===== src/rtl/add_arbiter.sv =====
// add_arbiter: round-robin arbiter sharing one 32-bit carry-lookahead adder
// among NUM_REQ requesters, with a single-entry result register.
// Optional per-requester grant counters are built only when the macro
// ADD_ARB_STATS_EN is defined; otherwise grant_cnt is tied to zero.

// 32-bit carry-lookahead adder: 4-bit lookahead groups, group carries
// resolved from group generate/propagate terms.
module add_cla (
    input  logic [31:0] a_i,
    input  logic [31:0] b_i,
    output logic [31:0] sum_o,
    output logic        cout_o
);
    logic [31:0] p;
    logic [31:0] g;
    logic [7:0]  grp_g;
    logic [7:0]  grp_p;
    logic [8:0]  grp_c;
    logic [31:0] c_in;

    assign p = a_i ^ b_i;
    assign g = a_i & b_i;

    // group generate / propagate for each 4-bit slice
    always_comb begin
        grp_g = '0;
        grp_p = '0;
        for (int k = 0; k < 8; k++) begin
            grp_g[k] = g[4*k+3]
                     | (p[4*k+3] & g[4*k+2])
                     | (p[4*k+3] & p[4*k+2] & g[4*k+1])
                     | (p[4*k+3] & p[4*k+2] & p[4*k+1] & g[4*k]);
            grp_p[k] = &p[4*k +: 4];
        end
    end

    // carry into each group; a local running term avoids a self-referencing vector
    always_comb begin
        logic carry_run;
        carry_run = 1'b0;
        grp_c     = '0;
        for (int k = 0; k < 8; k++) begin
            grp_c[k]  = carry_run;
            carry_run = grp_g[k] | (grp_p[k] & carry_run);
        end
        grp_c[8] = carry_run;
    end

    // per-bit carries inside each group, looked ahead from the group carry-in
    always_comb begin
        c_in = '0;
        for (int k = 0; k < 8; k++) begin
            c_in[4*k]   = grp_c[k];
            c_in[4*k+1] = g[4*k] | (p[4*k] & grp_c[k]);
            c_in[4*k+2] = g[4*k+1]
                        | (p[4*k+1] & g[4*k])
                        | (p[4*k+1] & p[4*k] & grp_c[k]);
            c_in[4*k+3] = g[4*k+2]
                        | (p[4*k+2] & g[4*k+1])
                        | (p[4*k+2] & p[4*k+1] & g[4*k])
                        | (p[4*k+2] & p[4*k+1] & p[4*k] & grp_c[k]);
        end
    end

    assign sum_o  = p ^ c_in;
    assign cout_o = grp_c[8];
endmodule

module add_arbiter #(
    parameter int NUM_REQ = 4,
    parameter int CNT_W   = 16
) (
    input  logic                         clk,
    input  logic                         rst,
    input  logic [NUM_REQ-1:0]           req_valid,
    input  logic [NUM_REQ*32-1:0]        req_a,
    input  logic [NUM_REQ*32-1:0]        req_b,
    output logic [NUM_REQ-1:0]           req_ready,
    output logic                         resp_valid,
    input  logic                         resp_ready,
    output logic [$clog2(NUM_REQ)-1:0]   resp_id,
    output logic [31:0]                  resp_sum,
    output logic                         resp_carry,
    output logic [NUM_REQ*CNT_W-1:0]     grant_cnt
);
    localparam int ID_W = $clog2(NUM_REQ);

    logic [ID_W-1:0]    ptr_q, ptr_d;
    logic               resp_valid_q, resp_valid_d;
    logic [ID_W-1:0]    resp_id_q, resp_id_d;
    logic [31:0]        resp_sum_q, resp_sum_d;
    logic               resp_carry_q, resp_carry_d;

    logic               accept;
    logic               hi_vld, lo_vld;
    logic [ID_W-1:0]    hi_idx, lo_idx;
    logic               grant_vld;
    logic [ID_W-1:0]    grant_idx;
    logic [NUM_REQ-1:0] grant_oh;
    logic               handshake;
    logic [31:0]        op_a, op_b;
    logic [31:0]        add_sum;
    logic               add_cout;

    // result register is a one-deep stage: refill whenever empty or draining
    assign accept = !resp_valid_q || resp_ready;

    // round-robin: first valid above ptr, else first valid at or below ptr
    always_comb begin
        hi_vld = 1'b0;
        hi_idx = '0;
        lo_vld = 1'b0;
        lo_idx = '0;
        for (int i = 0; i < NUM_REQ; i++) begin
            if (!hi_vld && req_valid[i] && (ID_W'(i) > ptr_q)) begin
                hi_vld = 1'b1;
                hi_idx = ID_W'(i);
            end
            if (!lo_vld && req_valid[i] && (ID_W'(i) <= ptr_q)) begin
                lo_vld = 1'b1;
                lo_idx = ID_W'(i);
            end
        end
        grant_vld = hi_vld || lo_vld;
        grant_idx = hi_vld ? hi_idx : lo_idx;
    end

    assign handshake = grant_vld && accept && !rst;

    // one-hot ready, only when a handshake actually happens this cycle
    always_comb begin
        grant_oh = '0;
        for (int i = 0; i < NUM_REQ; i++) begin
            grant_oh[i] = handshake && (grant_idx == ID_W'(i));
        end
    end

    assign req_ready = grant_oh;

    // operand mux feeding the shared adder
    always_comb begin
        op_a = '0;
        op_b = '0;
        for (int i = 0; i < NUM_REQ; i++) begin
            if (grant_idx == ID_W'(i)) begin
                op_a = req_a[i*32 +: 32];
                op_b = req_b[i*32 +: 32];
            end
        end
    end

    add_cla u_add (
        .a_i    (op_a),
        .b_i    (op_b),
        .sum_o  (add_sum),
        .cout_o (add_cout)
    );

    // next state: load on handshake, drain when consumed, otherwise hold
    always_comb begin
        ptr_d        = ptr_q;
        resp_valid_d = resp_valid_q;
        resp_id_d    = resp_id_q;
        resp_sum_d   = resp_sum_q;
        resp_carry_d = resp_carry_q;
        if (handshake) begin
            ptr_d        = grant_idx;
            resp_valid_d = 1'b1;
            resp_id_d    = grant_idx;
            resp_sum_d   = add_sum;
            resp_carry_d = add_cout;
        end else if (resp_ready) begin
            resp_valid_d = 1'b0;
        end
    end

    // state registers; reset leaves ptr at the last index so requester 0 goes first
    always_ff @(posedge clk) begin
        if (rst) begin
            ptr_q        <= ID_W'(NUM_REQ - 1);
            resp_valid_q <= 1'b0;
            resp_id_q    <= '0;
            resp_sum_q   <= '0;
            resp_carry_q <= 1'b0;
        end else begin
            ptr_q        <= ptr_d;
            resp_valid_q <= resp_valid_d;
            resp_id_q    <= resp_id_d;
            resp_sum_q   <= resp_sum_d;
            resp_carry_q <= resp_carry_d;
        end
    end

    assign resp_valid = resp_valid_q;
    assign resp_id    = resp_id_q;
    assign resp_sum   = resp_sum_q;
    assign resp_carry = resp_carry_q;

`ifdef ADD_ARB_STATS_EN
    logic [CNT_W-1:0] cnt_q [NUM_REQ];

    // saturating grant counters, one per requester
    always_ff @(posedge clk) begin
        if (rst) begin
            for (int i = 0; i < NUM_REQ; i++) begin
                cnt_q[i] <= '0;
            end
        end else begin
            for (int i = 0; i < NUM_REQ; i++) begin
                if (grant_oh[i] && (cnt_q[i] != {CNT_W{1'b1}})) begin
                    cnt_q[i] <= cnt_q[i] + 1'b1;
                end
            end
        end
    end

    for (genvar gi = 0; gi < NUM_REQ; gi++) begin : g_cnt
        assign grant_cnt[gi*CNT_W +: CNT_W] = cnt_q[gi];
    end
`else
    assign grant_cnt = '0;
`endif

endmodule


===== config.mk =====
export PLATFORM = ihp-sg13g2
export DESIGN_NAME = add_arbiter
export DESIGN_NICKNAME = d
export VERILOG_FILES = /design/src/rtl/add_arbiter.sv
export SDC_FILE = /design/constraint.sdc
export NUM_CORES = 1
export LEC_CHECK = 0
export ABC_CLOCK_PERIOD_IN_PS = 3200
export BUFFER_PORTS_ARGS = -buffer_cell sg13g2_buf_2
export CORE_ASPECT_RATIO = 0.9
export CORE_MARGIN = 22
export CORE_UTILIZATION = 40
export CTS_BUF_LIST = sg13g2_buf_8
export DETAILED_ROUTE_END_ITERATION = 8
export HOLD_SLACK_MARGIN = 0.12
export PLACE_DENSITY_LB_ADDON = 0.3
export SLEW_MARGIN = 20
export SYNTH_ARGS = -nofsm -noshare
export SYNTH_HDL_FRONTEND = slang
export SYNTH_SLANG_ARGS = --single-unit

===== constraint.sdc =====
create_clock -name clk -period 3.2 [get_ports clk]
set_input_delay 0.16 -clock clk [delete_from_list [all_inputs] [get_ports clk]]
set_output_delay 0.16 -clock clk [all_outputs]
set_load 0.02 [all_outputs]

After elaboration in Yosys (flattened, before gate mapping)
Index checks and enable logic that the tools add are counted.

cells by class
  order comparisons = 6
  eq/ne operators = 3
  multiplexer cells = 24
  bitwise gates (word level) = 193
  reductions and logical operators = 35

operators with widths
  kind                                                                             count
  32-bit two-way mux                                                               8
  1-bit AND                                                                        114
  1-bit OR                                                                         76
  32-bit XOR                                                                       2
  32-bit AND                                                                       1
  4-bit AND reduction                                                              7
  1-bit logical AND                                                                17
  1-bit two-way mux                                                                11
  2-bit two-way mux                                                                5
  1-bit logical NOT                                                                7
  2-bit equality test (second input constant)                                      2
  2-bit greater-than comparator (first input constant)                             2
  2-bit <= comparator (first input constant)                                       2
  2-bit by 1-bit equality test with 1-bit output (second input constant)           1
  1-bit by 2-bit greater-than comparator with 1-bit output (first input constant)  1
  1-bit by 2-bit <= comparator with 1-bit output (first input constant)            1
  2-bit logical NOT                                                                1
  1-bit logical OR                                                                 2
  2-bit nonzero test                                                               1

word-level totals
  flip-flop bits (word level) = 38
  word-level logic and storage cells = 266

Depth between registers and ports, before layout
  depth in word-level cells = 39
  mapped depth = 22
  depth with buffers taken out = 16

Hierarchy
A second synthesis with hierarchy kept.

unflattened totals
  cell total of the unflattened synthesis = 640
  area, all modules = 9563.3 um2

modules (own cells, without submodules)
  module       times used  cells each  area each (um2)  seq. area each (um2)
  add_arbiter  1           333         6448.3           1861.6
  add_cla      1           307         3115.0           0.0

Worst setup path after synthesis
OpenSTA, ideal clock, no wires.

  path kind = register to register
  start point = reg ptr_q[1]
  end point = reg resp_sum_q[31] (netlist: resp_sum[31])
  arrival = 2.501 ns
  data required time = 3.072 ns
  setup slack = 0.571 ns
  cell stages (with the launch flop) = 21
  path buffers = 4
  period minus slack after synthesis = 2.629 ns
  cell sequence = dfrbpq_1 > buf_8 > nand2b_1 > a21o_1 > a221oi_1 > buf_8 > buf_16 > mux4_1 > a22oi_1 > nand4_1 > and4_1 > or3_1 > a221oi_1 > buf_4 > o21ai_1 > nand3_1 > and4_1 > a21o_1 > a21oi_1 > xnor2_1 > o21ai_1

on the way
  cells in the longest elaborated chain, start to end = 37
  elaborated cells between the ends (all ways) = 133

RTL lines
  element                                                                                                                            line      RTL
  start: declaration                                                                                                                 88        logic [ID_W-1:0] ptr_q, ptr_d;
  start signal: assignment                                                                                                           180       ptr_q <= ID_W'(NUM_REQ - 1);
  start signal: assignment                                                                                                           186       ptr_q <= ptr_d;
  1-bit by 2-bit <= comparator with 1-bit output / 1-bit by 2-bit greater-than comparator with 1-bit output (equally long branches)  119, 115
  1-bit logical AND, on equally long branches                                                                                        119, 115
  1-bit two-way mux, on equally long branches                                                                                        119, 115
  1-bit logical NOT, on equally long branches                                                                                        119, 115
  1-bit logical AND, on equally long branches (2 in a row)                                                                           119, 115
  1-bit two-way mux, on equally long branches                                                                                        119, 115
  1-bit logical NOT, on equally long branches                                                                                        119, 115
  1-bit logical AND, on equally long branches (2 in a row)                                                                           119, 115
  [19 not listed]                                                                                                                    --
  1-bit OR                                                                                                                           44        carry_run = grp_g[k] | (grp_p[k] & carry_run);
  1-bit AND                                                                                                                          44
  1-bit OR                                                                                                                           44
  1-bit AND                                                                                                                          44
  1-bit OR                                                                                                                           44
  1-bit AND                                                                                                                          61        | (p[4*k+2] & p[4*k+1] & p[4*k] & grp_c[k]);
  1-bit OR                                                                                                                           61
  32-bit XOR                                                                                                                         65        assign sum_o = p ^ c_in;
  end signal: assignment                                                                                                             189       resp_sum_q <= resp_sum_d;
  end: declaration                                                                                                                   91        logic [31:0] resp_sum_q, resp_sum_d;

Several ways; a longest one is shown, not always the timed one.
A chain may end at the register's enable or synchronous reset.

Worst setup path in the final report
  start point = reg ptr_q[1]
  end point = reg resp_sum_q[25] (netlist: resp_sum[25])

on the way
  cells in the longest elaborated chain, start to end = 35
  elaborated cells between the ends (all ways) = 116

RTL lines
  element                                                                                                                            line      RTL
  1-bit by 2-bit <= comparator with 1-bit output / 1-bit by 2-bit greater-than comparator with 1-bit output (equally long branches)  119, 115
  1-bit logical AND, on equally long branches                                                                                        119, 115
  1-bit two-way mux, on equally long branches                                                                                        119, 115
  1-bit logical NOT, on equally long branches                                                                                        119, 115
  1-bit logical AND, on equally long branches (2 in a row)                                                                           119, 115
  1-bit two-way mux, on equally long branches                                                                                        119, 115
  1-bit logical NOT, on equally long branches                                                                                        119, 115
  1-bit logical AND, on equally long branches (2 in a row)                                                                           119, 115
  [17 not listed]                                                                                                                    --
  1-bit OR                                                                                                                           44
  1-bit AND                                                                                                                          44
  1-bit OR                                                                                                                           44
  1-bit AND                                                                                                                          44
  1-bit OR                                                                                                                           44
  1-bit AND                                                                                                                          54        c_in[4*k+1] = g[4*k] | (p[4*k] & grp_c[k]);
  1-bit OR                                                                                                                           54
  32-bit XOR                                                                                                                         65

Several ways; a longest one is shown, not always the timed one.

==> summary.md <==
| Metric | Value |
|---|---|
| Slew headroom | 83.71% |
| Area of the mapped netlist | 0.009101 mm^2 |
| Final worst path period share | 94.86% |
| Routed length on Metal3 | 13,250 um |
| Cell count after synthesis | 574 |
| R2r worst-path depth | 23 |
| Metal4 WL | 614 um |
| Layout area overhead | 35.81% |
| NumNets Final | 1,210 |
| Metal2 wire length | 15,830 um |
| Maxcap violations | 0 |
| Seq/Total Area, Yosys | 20.45% |
| Tap cells | 0 |
| Vias in the first global route | 5,518 |
| Pwr Density | 257.2 mW/mm^2 |
| CTS max path bufs | 2 |
| Flops & latches, synth | 38 |
| Worst path required time | 3.25 ns |
| CTS buffer count | 9 |
| DR vias/cell | 5.448 |
| Avg WL per Cell | 31.35 um |
| Initial antenna violation count | 0 |
| Top cells by count, synth | buf_1, mux4_1, o21ai_1 |
| Flop pwr share | 30.8% |
| Final Slew Violations | 0 |
| Die ar. | 0.03798 mm^2 |
| Status | finished, final reports clean |
| Hold Crit Start | rst |
| Die height | 187.1 um |
| Root buffer cell | buf_8 |
| Clock slew seen by the registers of the worst setup and hold paths | 0.03 ns |
| Synth Warn # | 1 |
| Worst Hold Depth | 2 |
| Int Power | 2.022 mW |
| PortBufs | 302 |
| FF-to-FF Start | ptr_q[1]$_SDFFE_PP1P_ |
| Count of final hold-check violations | 0 |
| Synthesized area per cell | 15.86 um^2 |
| Grt peak-use layer | Metal2 |
| TritonCTS clock tree | built |
| Boundary pin count | 367 |
| Setup Crit Path Kind | reg -> reg |
| Share of cells above drive strength 1 | 35.27% |
| Row count | 37 |
| Fin crit period | 3.036 ns |
| Comb pwr share | 58.1% |
| Antenna Violating Nets Remaining | 0 |
| Pin count of the biggest net entering global routing | 9 |
| Worst-case hold path end point | resp_valid$_SDFFE_PP0P_ |
| First-pass GRT wire length | 41,200 um |
| Synth top area cells | mux4_1, dfrbpq_1, xnor2_1 |
| Remaining DRCs | 0 |
| Global route total overflow | 0 |
| Max FO, Critical Path | 8 |
| Worst-Margin Slew | 0.4085 ns |
| Diode count | 0 |
| Hold buffer count at CTS | 0 |
| Leakage | 685.0 nW |
| Yosys top cell by area | mux4_1 |
| GR Util All Layers | 9.895% |
| RSZ-0062 raised after global routing | true |
| Htree depth | 3 |
| Hold Path Class | in -> reg |
| CP Launch Type | flip-flop |
| Total Power | 3.179 mW |
| Setup TNS Final | 0 ns |
| DP Wirelength | 26,600 um |
| GR Layer Usage Metal4 | 0.09642% |
| Clock latency on the worst-skew pair | 0.17 ns |
| 1st-iter DRT viols | 241 |
| Clock Power Share | 11.1% |
| Max-fanout violation count | 0 |
| Initial Util | 40.96% |
| Crit Reg-Reg Endpoint | resp_sum[25]$_SDFFE_PP0P_ |
| Final GP Congestion | 0.6447 |
| Sw Ratio | 36.37% |
| Die W | 203 um |
| CP Data Arrival Time | 3.08 ns |
| Core footprint | 0.02222 mm^2 |
| First-pass DRT Iterations | 4 |
| Crit. End Element | flip-flop |
| Count of cell types in the netlist | 34 |
| Setup Viol. Count Final | 0 |
| Total Wirelength | 29,690 um |
| Area share of the largest cell type after synthesis | 27.63% |
| Metal2 global-route usage | 24.07% |
| Grt Metal3 use | 16.40% |
| Most common flop cell mapped by yosys | dfrbpq_1 |
| Clock skew | 0.003088 ns |
| Reg-to-reg slack, setup | 0.16 ns |
| Top-count cell post-synth | buf_1 |
| Switch Pwr | 1.156 mW |
| Peak VDD IR | 0.004368 V |
| Clk sinks | 38 |
| Maximum clock frequency | 329.4 MHz |
| Via Count | 5,159 |
[cell usage in the layout (no fill, tap or decap), drive strengths merged, types with 6 or more instances in the layout]
cell type / count
tiehi: 38
nand2: 26
o21ai: 60
xnor2: 48
tielo: 64
nand3b: 34
and2: 10
a21oi: 19
nand2b: 6
buf: 369
nand3: 14
mux4: 66
dfrbpq: 38
nor2: 32
a21o: 9
or2: 8
nor3: 22
inv: 38
a221oi: 7
xor2: 15
nor2b: 8
[layout make-up]
cell class	instances	area, um^2
fill	1301	9861
multi-input combinational	400	6053
timing repair buffer	360	3284
sequential	38	1863
tie	102	740.3
clock buffer	9	212.3
inverter	36	196.0
clock inverter	2	10.89
[through the flow]
stage	area [um^2]	setup slack, ns	hold slack [ns]	util (%)	cells
final	12360	0.1645	0.1462	55.62	947
after global routing	12360	-0.06321	0.1472	55.62	947
after CTS	12260	0.09354	0.1423	55.16	937
after detailed placement	12020	-0.1102	0.2904	54.08	924
after global placement	12020	-0.06486	0.2853	54.08	924
after floorplan	9827	0.5711	0.3007	-	674
[logic make-up after synthesis]
logic type,after synthesis,share of synthesized area [%]
and+or+nand+nor,171,17.84
buffers and inverters,134,12.94
AOI/OAI and AO/OA,99,10.72
muxes,67,27.83
xor gates and xnor gates,63,10.05
DFF,38,20.45
other,2,0.1595
[sequential cells by signal (all words and copies together) (netlist names)]
register	flops
resp_sum	32
ptr_q	2
resp_carry	1
resp_id	2
resp_valid	1
[how the worst max path moves through the flow]
stage                                from                        end  slack (ns)  cells after the start
CTS                 ptr_q[1]$_SDFFE_PP1P_  resp_sum[25]$_SDFFE_PP0P_        0.09                     22
detailed placement  ptr_q[1]$_SDFFE_PP1P_  resp_sum[31]$_SDFFE_PP0P_       -0.11                     18
global placement    ptr_q[1]$_SDFFE_PP1P_  resp_sum[31]$_SDFFE_PP0P_       -0.06                     18
finish              ptr_q[1]$_SDFFE_PP1P_  resp_sum[25]$_SDFFE_PP0P_        0.16                     23
global route        ptr_q[1]$_SDFFE_PP1P_  resp_sum[25]$_SDFFE_PP0P_       -0.06                     20
floorplan           ptr_q[1]$_SDFFE_PP1P_  resp_sum[31]$_SDFFE_PP0P_        0.57                     20
[power by group through the flow]
stage               Sequential, mW  Clock, mW  Combinational [mW]
floorplan                     1.08          0                1.26
CTS                          0.983      0.363                1.82
finish                       0.979      0.352                1.85
global placement             0.984          0                1.80
global route                 0.999      0.382                2.00
detailed placement           0.988          0                1.81
[worst max-delay path, cell delays in order, from the launching register on]
cell      delay [ns]
dfrbpq_2        0.21
nand2b_1        0.09
a21o_1          0.12
a221oi_1        0.15
buf_2           0.14
buf_8           0.10
buf_2           0.15
buf_2           0.17
mux4_1          0.28
or2_1           0.14
and4_1          0.11
a22oi_1         0.12
a21oi_1         0.09
a221oi_1        0.10
buf_2           0.13
buf_1           0.11
nand3_1         0.09
nand4_1         0.08
buf_1           0.08
nor2_1          0.05
nor3_1          0.14
nor3_2          0.06
xnor2_1         0.10
o21ai_1         0.08
[routing by layer]
layer / vias up / part of all wire [%]
Metal4: 0 / 2.1
Metal2: 2329 / 53
Metal5: - / 0
Metal3: 81 / 45
Metal1: 2749 / -
[timing repair]
action | CTS | global route
gates resized for setup | 1 | 5
endpoints found under the setup margin | 2 | 6
cloned | 0 | 0
pin swaps | 2 | 5
setup buffers | 2 | 10
Power figures use the tool's default switching activity.
